[src/rtl/pacman_move_scheduler.sv]
// Pac-Man move scheduler: buffers one turn, divides clk into move ticks, issues steps over req/ack.
// Optional MOVE_BTN_SYNC_EN adds a 2-flop synchronizer on each button.
module pacman_move_scheduler #(
    parameter int TICK_DIV = 1000000,
    parameter int BUF_HOLD = 4
) (
    input  logic       clk,
    input  logic       rst,
    input  logic       enable,
    input  logic       btn_l,
    input  logic       btn_r,
    input  logic       btn_u,
    input  logic       btn_d,
    input  logic [3:0] legal_moves,
    input  logic       step_ack,
    output logic       step_req,
    output logic [3:0] step_dir,
    output logic [3:0] curr_direction,
    output logic [3:0] pending_dir,
    output logic       stalled
);

    localparam int CW = $clog2(TICK_DIV);
    localparam logic [CW-1:0] CNT_LAST = CW'(TICK_DIV - 1);
    localparam logic [3:0] HOLD_INIT = 4'(BUF_HOLD);
    localparam logic [3:0] DIR_L = 4'b1000;
    localparam logic [3:0] DIR_R = 4'b0100;
    localparam logic [3:0] DIR_U = 4'b0010;
    localparam logic [3:0] DIR_D = 4'b0001;

    typedef enum logic [1:0] {
        WAIT_TICK = 2'd0,
        EVAL      = 2'd1,
        REQ       = 2'd2
    } state_t;

    state_t        state_q, state_d;
    logic [CW-1:0] cnt_q, cnt_d;
    logic [3:0]    hold_q, hold_d;
    logic [3:0]    curr_q, curr_d;
    logic [3:0]    pend_q, pend_d;
    logic [3:0]    sdir_q, sdir_d;
    logic          req_q, req_d;
    logic          stall_q, stall_d;

    logic [3:0]    btn_raw;
    logic [3:0]    btn;
    logic [3:0]    press;
    logic [3:0]    heading;

    assign btn_raw = {btn_l, btn_r, btn_u, btn_d};

`ifdef MOVE_BTN_SYNC_EN
    logic [3:0] sync1_q;
    logic [3:0] sync2_q;

    always_ff @(posedge clk) begin
        if (rst) begin
            sync1_q <= '0;
            sync2_q <= '0;
        end else begin
            sync1_q <= btn_raw;
            sync2_q <= sync1_q;
        end
    end

    assign btn = sync2_q;
`else
    assign btn = btn_raw;
`endif

    // Fixed priority L > R > U > D when several buttons are held.
    always_comb begin
        press = '0;
        if (btn[3]) begin
            press = DIR_L;
        end else if (btn[2]) begin
            press = DIR_R;
        end else if (btn[1]) begin
            press = DIR_U;
        end else if (btn[0]) begin
            press = DIR_D;
        end
    end

    always_ff @(posedge clk) begin
        if (rst) begin
            state_q <= WAIT_TICK;
            cnt_q   <= '0;
            hold_q  <= '0;
            curr_q  <= DIR_L;
            pend_q  <= '0;
            sdir_q  <= '0;
            req_q   <= 1'b0;
            stall_q <= 1'b0;
        end else begin
            state_q <= state_d;
            cnt_q   <= cnt_d;
            hold_q  <= hold_d;
            curr_q  <= curr_d;
            pend_q  <= pend_d;
            sdir_q  <= sdir_d;
            req_q   <= req_d;
            stall_q <= stall_d;
        end
    end

    always_comb begin
        state_d = state_q;
        cnt_d   = cnt_q;
        hold_d  = hold_q;
        curr_d  = curr_q;
        pend_d  = pend_q;
        sdir_d  = sdir_q;
        req_d   = req_q;
        stall_d = stall_q;
        heading = curr_q;

        unique case (state_q)
            WAIT_TICK: begin
                if (enable) begin
                    if (cnt_q == CNT_LAST) begin
                        cnt_d   = '0;
                        state_d = EVAL;
                    end else begin
                        cnt_d = cnt_q + 1'b1;
                    end
                end
            end
            EVAL: begin
                if ((pend_q & legal_moves) != 4'b0) begin
                    heading = pend_q;
                    pend_d  = '0;
                end else if (pend_q != 4'b0) begin
                    hold_d = hold_q - 1'b1;
                    if (hold_q <= 4'd1) begin
                        pend_d = '0;
                    end
                end
                curr_d = heading;
                if ((heading & legal_moves) != 4'b0) begin
                    sdir_d  = heading;
                    req_d   = 1'b1;
                    stall_d = 1'b0;
                    state_d = REQ;
                end else begin
                    stall_d = 1'b1;
                    state_d = WAIT_TICK;
                end
            end
            REQ: begin
                if (step_ack) begin
                    req_d   = 1'b0;
                    state_d = WAIT_TICK;
                end
            end
            default: begin
                state_d = WAIT_TICK;
            end
        endcase

        // A fresh press overrides whatever EVAL decided for the buffer.
        if (press != 4'b0) begin
            pend_d = press;
            hold_d = HOLD_INIT;
        end
    end

    assign step_req       = req_q;
    assign step_dir       = sdir_q;
    assign curr_direction = curr_q;
    assign pending_dir    = pend_q;
    assign stalled        = stall_q;

endmodule

[config.mk]
export PLATFORM = ihp-sg13g2
export DESIGN_NAME = pacman_move_scheduler
export DESIGN_NICKNAME = d
export VERILOG_FILES = /design/src/rtl/pacman_move_scheduler.sv
export SDC_FILE = /design/constraint.sdc
export NUM_CORES = 1
export LEC_CHECK = 0
export BUFFER_PORTS_ARGS = -buffer_cell sg13g2_buf_4
export CORE_ASPECT_RATIO = 0.5
export CORE_MARGIN = 24
export CORE_UTILIZATION = 40
export DETAILED_ROUTE_END_ITERATION = 10
export SYNTH_ARGS = -nofsm -noshare
export SYNTH_HDL_FRONTEND = slang
export SYNTH_SLANG_ARGS = --single-unit
[constraint.sdc]
create_clock -name clk -period 1.27 [get_ports clk]
set_clock_uncertainty 0.1 [all_clocks]
set_input_delay 0.127 -clock clk [delete_from_list [all_inputs] [get_ports clk]]
set_output_delay 0.127 -clock clk [all_outputs]
set_load 0.1 [all_outputs]
# Word-level counts from Yosys, hierarchy flattened
# Index checks and enable logic that the tools add are counted.
dict set report classes {
  n_reduce_logical 18
  bitwise 3
  n_lt_le_gt_ge 1
  n_addsub 2
  muxes 25
  eq_ne 8
}
# cell n
set ops {}
lappend ops {{4-bit 2-to-1 mux} 8}
lappend ops {{20-bit by 1-bit adder with 20-bit output (second input constant)} 1}
lappend ops {{20-bit equality test (second input constant)} 1}
lappend ops {{20-bit 2-to-1 mux} 1}
lappend ops {{4-bit nonzero test} 4}
lappend ops {{3-bit 2-to-1 mux} 5}
lappend ops {{3-bit AND reduction} 5}
lappend ops {{2-bit 2-to-1 mux} 5}
lappend ops {{4-bit bitwise AND} 2}
lappend ops {{2-bit inequality test (second input constant)} 4}
lappend ops {{2-bit case mux with 3 select lines} 1}
lappend ops {{2-bit nonzero test} 3}
lappend ops {{3-bit nonzero test} 2}
lappend ops {{4-bit by 1-bit <= comparator with 1-bit output (second input constant)} 1}
lappend ops {{1-bit 2-to-1 mux} 4}
lappend ops {{2-bit AND reduction} 2}
lappend ops {{4-bit by 1-bit subtractor with 4-bit output (second input constant)} 1}
lappend ops {{2-bit by 1-bit equality test with 1-bit output (second input constant)} 1}
lappend ops {{2-bit equality test (second input constant)} 1}
lappend ops {{2-bit logical NOT} 1}
lappend ops {{2-bit by 1-bit inequality test with 1-bit output (second input constant)} 1}
lappend ops {{1-bit case mux with 2 select lines} 1}
lappend ops {{2-bit OR reduction} 1}
lappend ops {{1-bit NOT} 1}
dict set report totals {
  input_bits 12
  wordCells 66
  register_bits 40
  output_inout_bits 14
}

# Depth between registers and ports, before layout
# Gate-level depths: netlist of run 1.
dict set report depth {
  word_depth 8
  depth_mapped 6
  depth_no_buf 5
}

# Worst setup path before layout of run 1
# No wires, ideal clock.
dict set report synth_timing {
  path_type {reg2reg}
  startpoint {register pend_q[1], in the netlist pending_dir[1]}
  endpoint {register hold_q[3]}
  path_stages_with_launch 6
  arrival_ns 1.238
  setup_time_ns 0.119
  path_buffers 0
  slack_ns -0.187
  required_ns 1.051
  period_less_slack_ns 1.457
  path_cell_list {dfrbpq_1 > or4_1 > nand4_1 > nor4_1 > xnor2_1 > nor2_1}
}
dict set report synth_between {
  elab_chain_cells 4
  elab_cells_between_ends 5
  cone_classes {2 x bitwise; 3 x reduce/logical}
}
# element line_no
set synth_rtl {}
lappend synth_rtl {{start: declaration} 41} ;# logic [3:0] pend_q, pend_d;
lappend synth_rtl {{start signal: assignment} 101} ;# pend_q <= pend_d;
lappend synth_rtl {{4-bit bitwise AND} 131} ;# if ((pend_q & legal_moves) != 4'b0) begin
lappend synth_rtl {{4-bit nonzero test} 131}
lappend synth_rtl {{1-bit NOT (no source line)} n/a}
lappend synth_rtl {{3-bit AND reduction (no source line) (*)} n/a}
lappend synth_rtl {{end signal: assignment} 99} ;# hold_q <= hold_d;
lappend synth_rtl {{end: declaration} 39} ;# logic [3:0] hold_q, hold_d;
# Every way passes the cells marked *; elsewhere a longest branch is shown, timed or not.
# A chain may end at the register's enable or synchronous reset.

# Worst setup path in the final report of run 1
dict set report layout_timing {
  startpoint {register cnt_q[3]}
  endpoint {register cnt_q[11]}
}
dict set report layout_between {
  elab_chain_cells 2
  elab_cells_between_ends 3
  cone_classes {1 x add/sub; 1 x eq/ne; 1 x mux}
}
# element line_no
set layout_rtl {}
lappend layout_rtl {{start: declaration} 38} ;# logic [CW-1:0] cnt_q, cnt_d;
lappend layout_rtl {{start signal: assignment} 98} ;# cnt_q <= cnt_d;
lappend layout_rtl {{20-bit by 1-bit adder with 20-bit output or 20-bit equality test (tied branches)} {126, 122}}
lappend layout_rtl {{20-bit 2-to-1 mux (*)} 122} ;# if (cnt_q == CNT_LAST) begin
# Marked as above.

==> results.md, run 1 <==
* Largest net degree at the start of global routing at 9
* Worst Max-Slew Pin Slew at 0.222 ns
* Root buf cell: buf_4
* Max-fanout violation count at 0
* Sequential area share after synthesis at 52.9%
* GPL Wtd Cong at 0.523
* H-tree depth at 3
* DR iter-0 viols at 120
* RSZ-0062 raised after global routing: true
* Period minus WS final at 1.20 ns
* Core ar. at 8730 um^2
* Fillers at 490
* Distinct cells, synth at 29
* WL/cell at 19.7 um
* GRT overflow at 0
* Leading area contributor after synthesis: dfrbpq_1
* Most common cell after layout, fill and taps aside: buf_1
* Dominant synthesized flop cell: dfrbpq_1
* Clk network pwr share at 25.0%
* Crit-path max FO at 5
* Gate Count Post-Synth at 218
* I/O pin cnt at 26
* Vias/cell at 5.30
* Final hold vios at 0
* Final Max Tran Viols at 0
* Buf+Inv Stages, Crit Path at 3
* Sequence of cells on the critical path: buf_2 -> nand2_2 -> nor4_2 -> buf_2 -> buf_1 -> nand4_1 -> xor2_1 -> nor2_1
* WL Metal3 at 2920 um
* Post-route ant nets at 0
* P&R area growth vs syn at 34.5%
* CP dominant cell by count: buf_2
* DR DRC count at 0
* Pwr dens at 494 nW/um^2
* Pre-Repair DR Iteration Count at 4
* Switch share at 15.2%
* Yosys reg bits at 40
* Max-cap violations at 0
* HPWL Detailed at 5160 um
* Nature of the critical path endpoint: flip-flop
* Comb pwr share at 5.0%
* Hold_ws at 0.0300 ns
* GRT Util Overall at 4.47%
* Ant. Diodes at 0
* Share of layout cells above drive strength 1 at 17.4%
* Sw Pwr at 0.000373 W
* Fin nets at 352
* Flop pwr share at 70.0%
* Die ar. at 21,400 um^2
* Mapped Area at 3700 um^2
* Chip height at 116 um
* CP max stage delay at 0.19 ns
* Crit path max-delay cell type: dfrbpq_1
* Rows at 17
* Die Wd at 184 um
* CTS Buf Count at 9
* Initial Util at 42.4%
* Pint at 0.00209 W
* Status: finished, final reports clean
* Commonest non-fill, non-tap cells in the layout: buf_1, tiehi, buf_4
* Peak supply drop at 8810 uV
* CTS tree: done
* Initial antenna violation count at 0
* Post-Route Setup TNS at 0 ns
* Clock Pin Slew Worst Setup and Hold Paths at 0.05 ns
* Rel. slew slack at 91.2%
* Final Cycle Share at 94.8%
* Clock Latency Late Sink at 0.23 ns
* Multi-input gate area at 1690 um^2
* Design Area, Final at 4980 um^2
* Number of global-route vias before repair at 1,808
* Min-delay worst type: in -> reg
* WL final at 6800 um
* Max Freq at 0.831 GHz
* Cells taking the most area after synthesis: dfrbpq_1, nor2_1, xor2_1, a21oi_1, nand2_1
* CTS sink count at 40
* Metal4 wire len at 131 um
* Crit path max-delay family: simple AND/OR/NAND/NOR gates
* Via count of the routed design at 1,828
* Leak Pwr at 256 nW
* Tap Cells at 0
* Setup Viol. Count Final at 0
* Synth warnings at 1
* Mapped Avg Cell Area at 17.0 um^2
* Power, Total at 0.00246 W
* Clk buf depth at 2
* CP required at 1.28 ns
* Placed cell areas at 4500 um^2
* WP data arrival at 1.21 ns
* Metal2 wire length at 3750 um
* Global-route wire length before repair at 11,100 um
* Port bufs at 25
* Layout Utilization at 57.1%
* Sequential cell area at 1980 um^2
* Setup crit start kind: flip-flop
* Kind of critical path: reg -> reg
* Yosys top cell area share at 52.9%
-- repair_timing --
item	4_1_cts	5_1_grt
gates resized for setup	1	15
hold endpoints to repair	5	0
pin swaps	2	17
endpoints found under the setup margin	5	15
setup buffers	1	21
hold buffers	5	0
-- power by group through the flow --
stage	Combinational, W	Sequential [W]	Clock, W
2_1_floorplan	0.0000515	0.00175	0
3_3_place_gp	0.000106	0.00174	0
3_5_place_dp	0.000107	0.00174	0
4_1_cts	0.000118	0.00172	0.000638
5_1_grt	0.000138	0.00172	0.000696
6_report	0.000124	0.00172	0.000614
-- area by class of cell --
class | instances | area share, %
clock buffers | 16 | 3.64
flip-flops and latches | 40 | 39.7
inverters | 7 | 0.765
repair buffers | 78 | 16.2
multi-input cells | 164 | 33.9
tie cells | 40 | 5.83
-- worst paths after layout --
path,startpoint,to,slack [ns],cells past startpoint
worst max register to register,cnt_q[3]$_SDFFE_PP0P_,cnt_q[11]$_SDFFE_PP0P_,0.07,8
worst min register to register,step_dir[1]$_SDFFE_PP0P_,step_dir[1]$_SDFFE_PP0P_,0.20,2
worst min-delay path,step_ack,state_q[1]$_SDFFE_PP0P_,0.03,4
worst max-delay path,cnt_q[3]$_SDFFE_PP0P_,cnt_q[11]$_SDFFE_PP0P_,0.07,8
-- registers in the layout (all words and copies together) (netlist names) --
name	count
cnt_q	20
curr_direction	4
hold_q	4
pending_dir	4
step_dir	4
state_q	2
stalled	1
step_req	1
-- logic make-up after synthesis --
group | count (synthesis) | share of synthesized area [%]
xor+xnor | 20 | 7.84
mux | 3 | 1.47
simple gates | 110 | 27.1
flops | 40 | 52.9
compound gates | 31 | 8.08
other cells | 1 | 0.196
buf+inv | 13 | 2.40
-- worst reg2reg max path: cells and delay by family, from the launching register on --
kind          cells  stage delay, ns
xor+xnor          1            0.12
buf+inv           3            0.31
flops             1            0.19
simple gates      4            0.37
-- synthesized netlist by cell type, drive strengths merged, types with 4 or more instances --
| cell type | count |
|---|---|
| nor2 | 30 |
| o21ai | 10 |
| and2 | 4 |
| buf | 6 |
| xnor2 | 8 |
| xor2 | 12 |
| nand3 | 11 |
| a21oi | 16 |
| nand4 | 12 |
| nand2b | 6 |
| nor3 | 7 |
| and3 | 4 |
| nor4 | 7 |
| inv | 7 |
| nand2 | 18 |
| dfrbpq | 40 |
-- metal layers --
layer / vias up / track usage (%) / share of wire [%]
Metal4: 0 / 0 / 1.9
Metal2: 795 / 11.6 / 55
Metal3: 30 / 6.79 / 43
Metal1: 1003 / - / -
Metal5: - / 0 / 0
-- per-stage QoR --
stage | worst slack (ns) | std cells
finish | 0.0667 | 345
global route | -0.0340 | 345
CTS | 0.00646 | 324
detailed placement | 0.00194 | 302
global placement | 0.0151 | 302
floorplan | -0.00269 | 257
(Power assumes the default switching activity.)
==> inputs of run 2 (changes only) <==
Settings changed: ABC_AREA from default to 1, CORE_ASPECT_RATIO 0.5 to default, CORE_UTILIZATION 40 to 50, PLACE_DENSITY from default to 0.75, SKIP_CTS_REPAIR_TIMING from default to 1.
==> results.md, run 2 <==
* Final Max Tran Viols at 0 (unchanged)
* DR DRC count at 0 (unchanged)
* Worst Max-Slew Pin Slew at 0.248 ns (was 0.222 ns)
* CTS Buf Count at 9 (unchanged)
* Initial antenna violation count at 0 (unchanged)
* Max FFs per register at 20 (unchanged)
* Final hold vios at 0 (unchanged)
* Pre-Repair DR Iteration Count at 4 (unchanged)
* Sequential cell area at 1970 um^2 (was 1980 um^2)
* Setup Viol. Count Final at 1 (was 0)
* Number of global-route vias before repair at 1,746 (was 1,808)
* DR iter-0 viols at 83 (was 120)
* Gate Count Post-Synth at 260 (was 218)
* Max Freq at 0.782 GHz (was 0.831 GHz)
* Largest net degree at the start of global routing at 9 (unchanged)
* Core ar. at 7220 um^2 (was 8730 um^2)
* Port bufs at 25 (unchanged)
* H-tree depth at 3 (unchanged)
* Min-Delay Path Depth at 3 (was 4)
* I/O pin cnt at 26 (unchanged)
* Post-route ant nets at 0 (unchanged)
* End point of the worst hold path: pending_dir[3]$_SDFFE_PP0P_ (was state_q[1]$_SDFFE_PP0P_)
* Final Cycle Share at 101% (was 94.8%)
* CTS tree: done (unchanged)
* Chip height at 135 um (was 116 um)
* WL final at 6730 um (was 6800 um)
* GRT Util Overall at 5.02% (was 4.47%)
* Sequential area share after synthesis at 51.7% (was 52.9%)
* Clock Pin Slew Worst Setup and Hold Paths at 0.04 ns (was 0.05 ns)
* P&R area growth vs syn at 33.0% (was 34.5%)
* Initial Util at 52.5% (was 42.4%)
* Die Wd at 135 um (was 184 um)
* Yosys top cell area share at 51.7% (was 52.9%)
* Multi-input gate area at 1660 um^2 (was 1690 um^2)
* Kind of critical path: reg -> reg (unchanged)
* Setup crit start kind: flip-flop (unchanged)
* Commonest non-fill, non-tap cells in the layout: buf_1, tiehi, buf_4 (unchanged)
* WP data arrival at 1.29 ns (was 1.21 ns)
* Reg2reg start: pending_dir[0]$_SDFFE_PP0P_ (was cnt_q[3]$_SDFFE_PP0P_)
* Nature of the critical path endpoint: flip-flop (unchanged)
* GRT overflow at 0 (unchanged)
* Min-delay worst type: in -> reg (unchanged)
* Most flop-heavy register: cnt_q (unchanged)
* HPWL Detailed at 4980 um (was 5160 um)
* Mapped Area at 3790 um^2 (was 3700 um^2)
* Clk buf depth at 2 (unchanged)
* R2r endpoint: step_dir[3]$_SDFFE_PP0P_ (was cnt_q[11]$_SDFFE_PP0P_)
* Metal4 wire len at 160 um (was 131 um)
* Metal2 wire length at 3810 um (was 3750 um)
* Share of layout cells above drive strength 1 at 25.0% (was 17.4%)
* GPL Wtd Cong at 0.482 (was 0.523)
* Rel. slew slack at 90.1% (was 91.2%)
* Root buf cell: buf_4 (unchanged)
* Clock Latency Late Sink at 0.24 ns (was 0.23 ns)
* Final setup margin at -0.00907 ns (was 0.0667 ns)
* Power, Total at 0.00249 W (was 0.00246 W)
* Synth warnings at 1 (unchanged)
* Yosys reg bits at 40 (unchanged)
* Status: finished with violations (was finished, final reports clean)
* Crit-path max FO at 4 (was 5)
* Pwr dens at 493 nW/um^2 (was 494 nW/um^2)
* Hold_ws at 0.0138 ns (was 0.0300 ns)
* CP required at 1.28 ns (about the same)
* Distinct cells, synth at 28 (was 29)
* Mapped Avg Cell Area at 14.6 um^2 (was 17.0 um^2)
* Cells on worst reg2reg path at 12 (was 8)
* Max-fanout violation count at 0 (unchanged)
* Dominant synthesized flop cell: dfrbpq_1 (unchanged)
* Period minus WS final at 1.28 ns (was 1.20 ns)
* Ant. Diodes at 0 (unchanged)
* Most common cell after layout, fill and taps aside: buf_1 (unchanged)
* Violated checks: negative setup slack
* RSZ-0062 raised after global routing: true (unchanged)
* Count leader, synth: dfrbpq_1 (unchanged)
* Cells taking the most area after synthesis: dfrbpq_1, nand2_1, nor2_1, a21oi_1, nor3_1 (was dfrbpq_1, nor2_1, xor2_1, a21oi_1, nand2_1)
* Hold wc startpoint: btn_l (was step_ack)
* WL Metal3 at 2760 um (was 2920 um)
* Tap Cells at 0 (unchanged)
* Global-route wire length before repair at 9960 um (was 11,100 um)
* Peak supply drop at 5180 uV (was 8810 uV)
* Via count of the routed design at 1,847 (was 1,828)
* Post-synth top cells: dfrbpq_1, nand2_1, nor2_1 (was dfrbpq_1, nor2_1, nand2_1)
* CTS sink count at 40 (unchanged)
* Die ar. at 18,300 um^2 (was 21,400 um^2)
* Fin nets at 383 (was 352)
* Fillers at 349 (was 490)
* Vias/cell at 4.91 (was 5.30)
* WL/cell at 17.9 um (was 19.7 um)
* Rows at 22 (was 17)
* Leading area contributor after synthesis: dfrbpq_1 (unchanged)
* Max-cap violations at 0 (unchanged)
* Leak Pwr at 164 nW (was 256 nW)
* Reg2reg setup slack at -0.009 ns (was 0.07 ns)
## run 2: routing by layer
layer | GRT usage, % | part of all wire, %
Metal5 | 0 | 0
Metal4 | 0 | 2.4
Metal3 | 7.76 | 41
Metal2 | 12.9 | 57
## run 2: metrics by stage
stage	utilization [%]	TNS [ns]	instance area [um^2]	setup slack, ns	cells
CTS	64.9	-0.0896	4690	-0.0371	347
floorplan	-	0	4100	0.00227	299
detailed placement	62.4	-0.0575	4510	-0.0269	331
global placement	62.4	-0.0219	4510	-0.0219	331
global route	69.9	-0.835	5050	-0.0934	376
finish	69.9	-0.00907	5050	-0.00907	376
## run 2: worst max path at each step
stage | to | startpoint | cells past startpoint
5_1_grt | step_dir[3]$_SDFFE_PP0P_ | pending_dir[0]$_SDFFE_PP0P_ | 12
3_3_place_gp | step_dir[1]$_SDFFE_PP0P_ | pending_dir[2]$_SDFFE_PP0P_ | 13
4_1_cts | step_dir[1]$_SDFFE_PP0P_ | pending_dir[2]$_SDFFE_PP0P_ | 13
6_report | step_dir[3]$_SDFFE_PP0P_ | pending_dir[0]$_SDFFE_PP0P_ | 12
3_5_place_dp | step_dir[1]$_SDFFE_PP0P_ | pending_dir[2]$_SDFFE_PP0P_ | 13
2_1_floorplan | step_dir[0]$_SDFFE_PP0P_ | pending_dir[2]$_SDFFE_PP0P_ | 13
## run 2: kinds of logic after synthesis
logic type | count (synthesis) | synth area share [%]
and+or+nand+nor | 147 | 34.0
buffers and inverters | 42 | 6.70
DFF | 40 | 51.7
AOI/OAI and AO/OA | 28 | 6.74
xor gates and xnor gates | 2 | 0.765
other | 1 | 0.191
## run 2: area by class of cell
class                   count  share of cell area, %
clock buffers              16                   3.59
inverters                  36                   4.28
multi-input cells         177                   32.9
flip-flops and latches     40                   39.1
tie cells                  40                   5.75
repair buffers             67                   14.3
## run 2: power breakdown
group	switching [W]	internal [W]
logic	0.0000909	0.0000630
clock network	0.000299	0.000321
registers	0.00000578	0.00171
## run 2: critical path, cell delays in order (launching register included)
cell and delay (ns):
dfrbpq_2 0.20, nand2_2 0.04, nor2b_2 0.14, nand2_2 0.10, nand2_1 0.06, nand2_2 0.06, nor2b_2 0.06, nor2_1 0.05
nand2_2 0.05, nand2_2 0.08, buf_8 0.10, nand2b_2 0.02, nor2b_1 0.08
==> inputs of run 3 (changes only) <==
Settings changed: CORE_ASPECT_RATIO from default to 0.5, CORE_UTILIZATION 50 to 45, GPL_TIMING_DRIVEN from default to 1, PLACE_DENSITY 0.75 to 0.65.
Clock period 1.27 ns to 1.59 ns, I/O delays scaled along.
==> results.md, run 3 (synthesis results as in run 2) <==
* Clock Latency Late Sink at 0.23 ns (was 0.24 ns)
* Via count of the routed design at 1,739 (was 1,847)
* Global-route wire length before repair at 10,300 um (was 9960 um)
* Period minus WS final at 1.34 ns (was 1.28 ns)
* Sw Pwr at 0.000284 W (was 0.000396 W)
* Pwr dens at 410 nW/um^2 (was 493 nW/um^2)
* DR DRC count at 0 (unchanged)
* Number of global-route vias before repair at 1,836 (was 1,746)
* Placed cell areas at 4440 um^2 (was 4510 um^2)
* Final Cycle Share at 84.2% (was 101%)
* Clk network pwr share at 22.2% (was 25.0%)
* Max Freq at 0.747 GHz (was 0.782 GHz)
* GRT Util Overall at 4.61% (was 5.02%)
* Pre-Repair DR Iteration Count at 4 (unchanged)
* GRT Metal4 Usage at 0% (unchanged)
* DR iter-0 viols at 58 (was 83)
* I/O pin cnt at 26 (unchanged)
* Chip height at 113 um (was 135 um)
* GPL Wtd Cong at 0.498 (was 0.482)
* Multi-input gate area at 1570 um^2 (was 1660 um^2)
* Max-cap violations at 0 (unchanged)
* CP required at 1.60 ns (was 1.28 ns)
* Rel. slew slack at 92.4% (was 90.1%)
* Final Max Tran Viols at 0 (unchanged)
* HPWL Detailed at 4920 um (was 4980 um)
* Switch share at 15.0% (was 15.9%)
* Initial antenna violation count at 0 (unchanged)
* GRT overflow at 0 (unchanged)
* WL final at 6260 um (was 6730 um)
* Peak supply drop at 2880 uV (was 5180 uV)
* Most flop-heavy register: cnt_q (unchanged)
* Setup crit start kind: flip-flop (unchanged)
* Hold_ws at 0.0180 ns (was 0.0138 ns)
* Worst Max-Slew Pin Slew at 0.190 ns (was 0.248 ns)
* H-tree depth at 3 (unchanged)
* Ant. Diodes at 0 (unchanged)
* Final hold vios at 0 (unchanged)
* CTS sink count at 40 (unchanged)
* Die ar. at 20,100 um^2 (was 18,300 um^2)
* Clock Pin Slew Worst Setup and Hold Paths at 0.04 ns (about the same)
* GR peak layer: Metal2 (unchanged)
* Post-route ant nets at 0 (unchanged)
* Vias/cell at 5.14 (was 4.91)
* Initial Util at 48.4% (was 52.5%)
* Setup Viol. Count Final at 0 (was 1)
* Port bufs at 25 (unchanged)
* Fillers at 436 (was 349)
* Clk buf depth at 2 (unchanged)
* Sequential cell area at 1960 um^2 (was 1970 um^2)
* Max-fanout violation count at 0 (unchanged)
* Share of layout cells above drive strength 1 at 16.6% (was 25.0%)
* Kind of critical path: reg -> reg (unchanged)
* CTS tree: done (unchanged)
* Pint at 0.00161 W (was 0.00209 W)
* Rows at 16 (was 22)
* Post-Route Setup TNS at 0 ns (was -0.00907 ns)
* Status: finished, final reports clean (was finished with violations)
* Die Wd at 178 um (was 135 um)
* Placed cells at 324 (was 331)
* Crit-path max FO at 7 (was 4)
* Max FFs per register at 20 (unchanged)
* Nature of the critical path endpoint: flip-flop (unchanged)
* Root buf cell: buf_4 (unchanged)
* Comb pwr share at 5.5% (was 6.2%)
* Flop pwr share at 72.3% (was 68.9%)
* WL/cell at 18.5 um (was 17.9 um)
* Tap Cells at 0 (unchanged)
* Grt Metal3 use at 8.03% (was 7.76%)
* RSZ-0062 raised after global routing: false (was true)
* Fin nets at 352 (was 383)
* Min-delay worst type: in -> reg (unchanged)
* Core ar. at 7840 um^2 (was 7220 um^2)
* Largest net degree at the start of global routing at 9 (unchanged)
* Leak Pwr at 220 nW (was 164 nW)
* CTS Buf Count at 9 (unchanged)
* Commonest non-fill, non-tap cells in the layout: dfrbpq_1, tiehi, nand2_1, nor2_1, buf_4 (was buf_1, tiehi, buf_4)
* Metal2 Resource Use GR at 10.7% (was 12.9%)
* WP data arrival at 1.35 ns (was 1.29 ns)
* Layout Cells excl Fill at 338 (was 376)
* Design Area, Final at 4620 um^2 (was 5050 um^2)
* P&R area growth vs syn at 21.9% (was 33.0%)
## run 3: cell types whose count changed in the layout (fill, tap and decap cells not counted), sizes merged
cell         change
buf             -36
dlygate4sd3      -2
## run 3: layout make-up
type,instances,share of cell area [%]
tie cells,40,6.28
multi-input cells,177,34.0
repair buffers,36,9.97
inverters,36,4.51
flip-flops and latches,40,42.4
clock buffers,9,2.83
## run 3: stage by stage
stage          total power [W]  setup WS, ns  util [%]
6_report               0.00189         0.251      59.0
5_1_grt                0.00196         0.106      59.0
4_1_cts                0.00191         0.174      58.3
3_5_place_dp           0.00148         0.188      56.6
3_3_place_gp           0.00148         0.237      56.6
2_1_floorplan          0.00145         0.113         -
## run 3: worst max-delay path, cell delays in order, from the launching register on
cell,delay (ns)
dfrbpq_1,0.22
nand2_1,0.06
nand2_1,0.07
nor2b_2,0.10
nand2_2,0.09
nand2_1,0.07
nand2_2,0.07
nor2b_1,0.06
nor2_1,0.05
nand2_2,0.06
nand2_2,0.13
inv_2,0.06
nand2_1,0.05
nand2_1,0.04
## run 3: per-layer routing
layer   vias to the layer above  routed length, um
Metal1                      979                  -
Metal2                      742               3260
Metal3                       18               2930
Metal4                        0                 66
Metal5                        -                  0
## run 3: final timing paths
kind,from,endpoint,slack (ns),cells past startpoint
max,pending_dir[2]$_SDFFE_PP0P_,step_dir[1]$_SDFFE_PP0P_,0.25,13
min,btn_u,pending_dir[1]$_SDFFE_PP0P_,0.02,3
max reg2reg,pending_dir[2]$_SDFFE_PP0P_,step_dir[1]$_SDFFE_PP0P_,0.25,13
min reg2reg,step_req$_SDFFE_PP0P_,step_req$_SDFFE_PP0P_,0.20,2
## run 3: power groups by stage
stage | clock network [W] | registers, W | logic [W]
after floorplan | 0 | 0.00139 | 0.0000557
after global placement | 0 | 0.00138 | 0.0000984
after detailed placement | 0 | 0.00138 | 0.0000988
after CTS | 0.000441 | 0.00137 | 0.0000995
after global routing | 0.000478 | 0.00137 | 0.000118
final | 0.000421 | 0.00137 | 0.000105
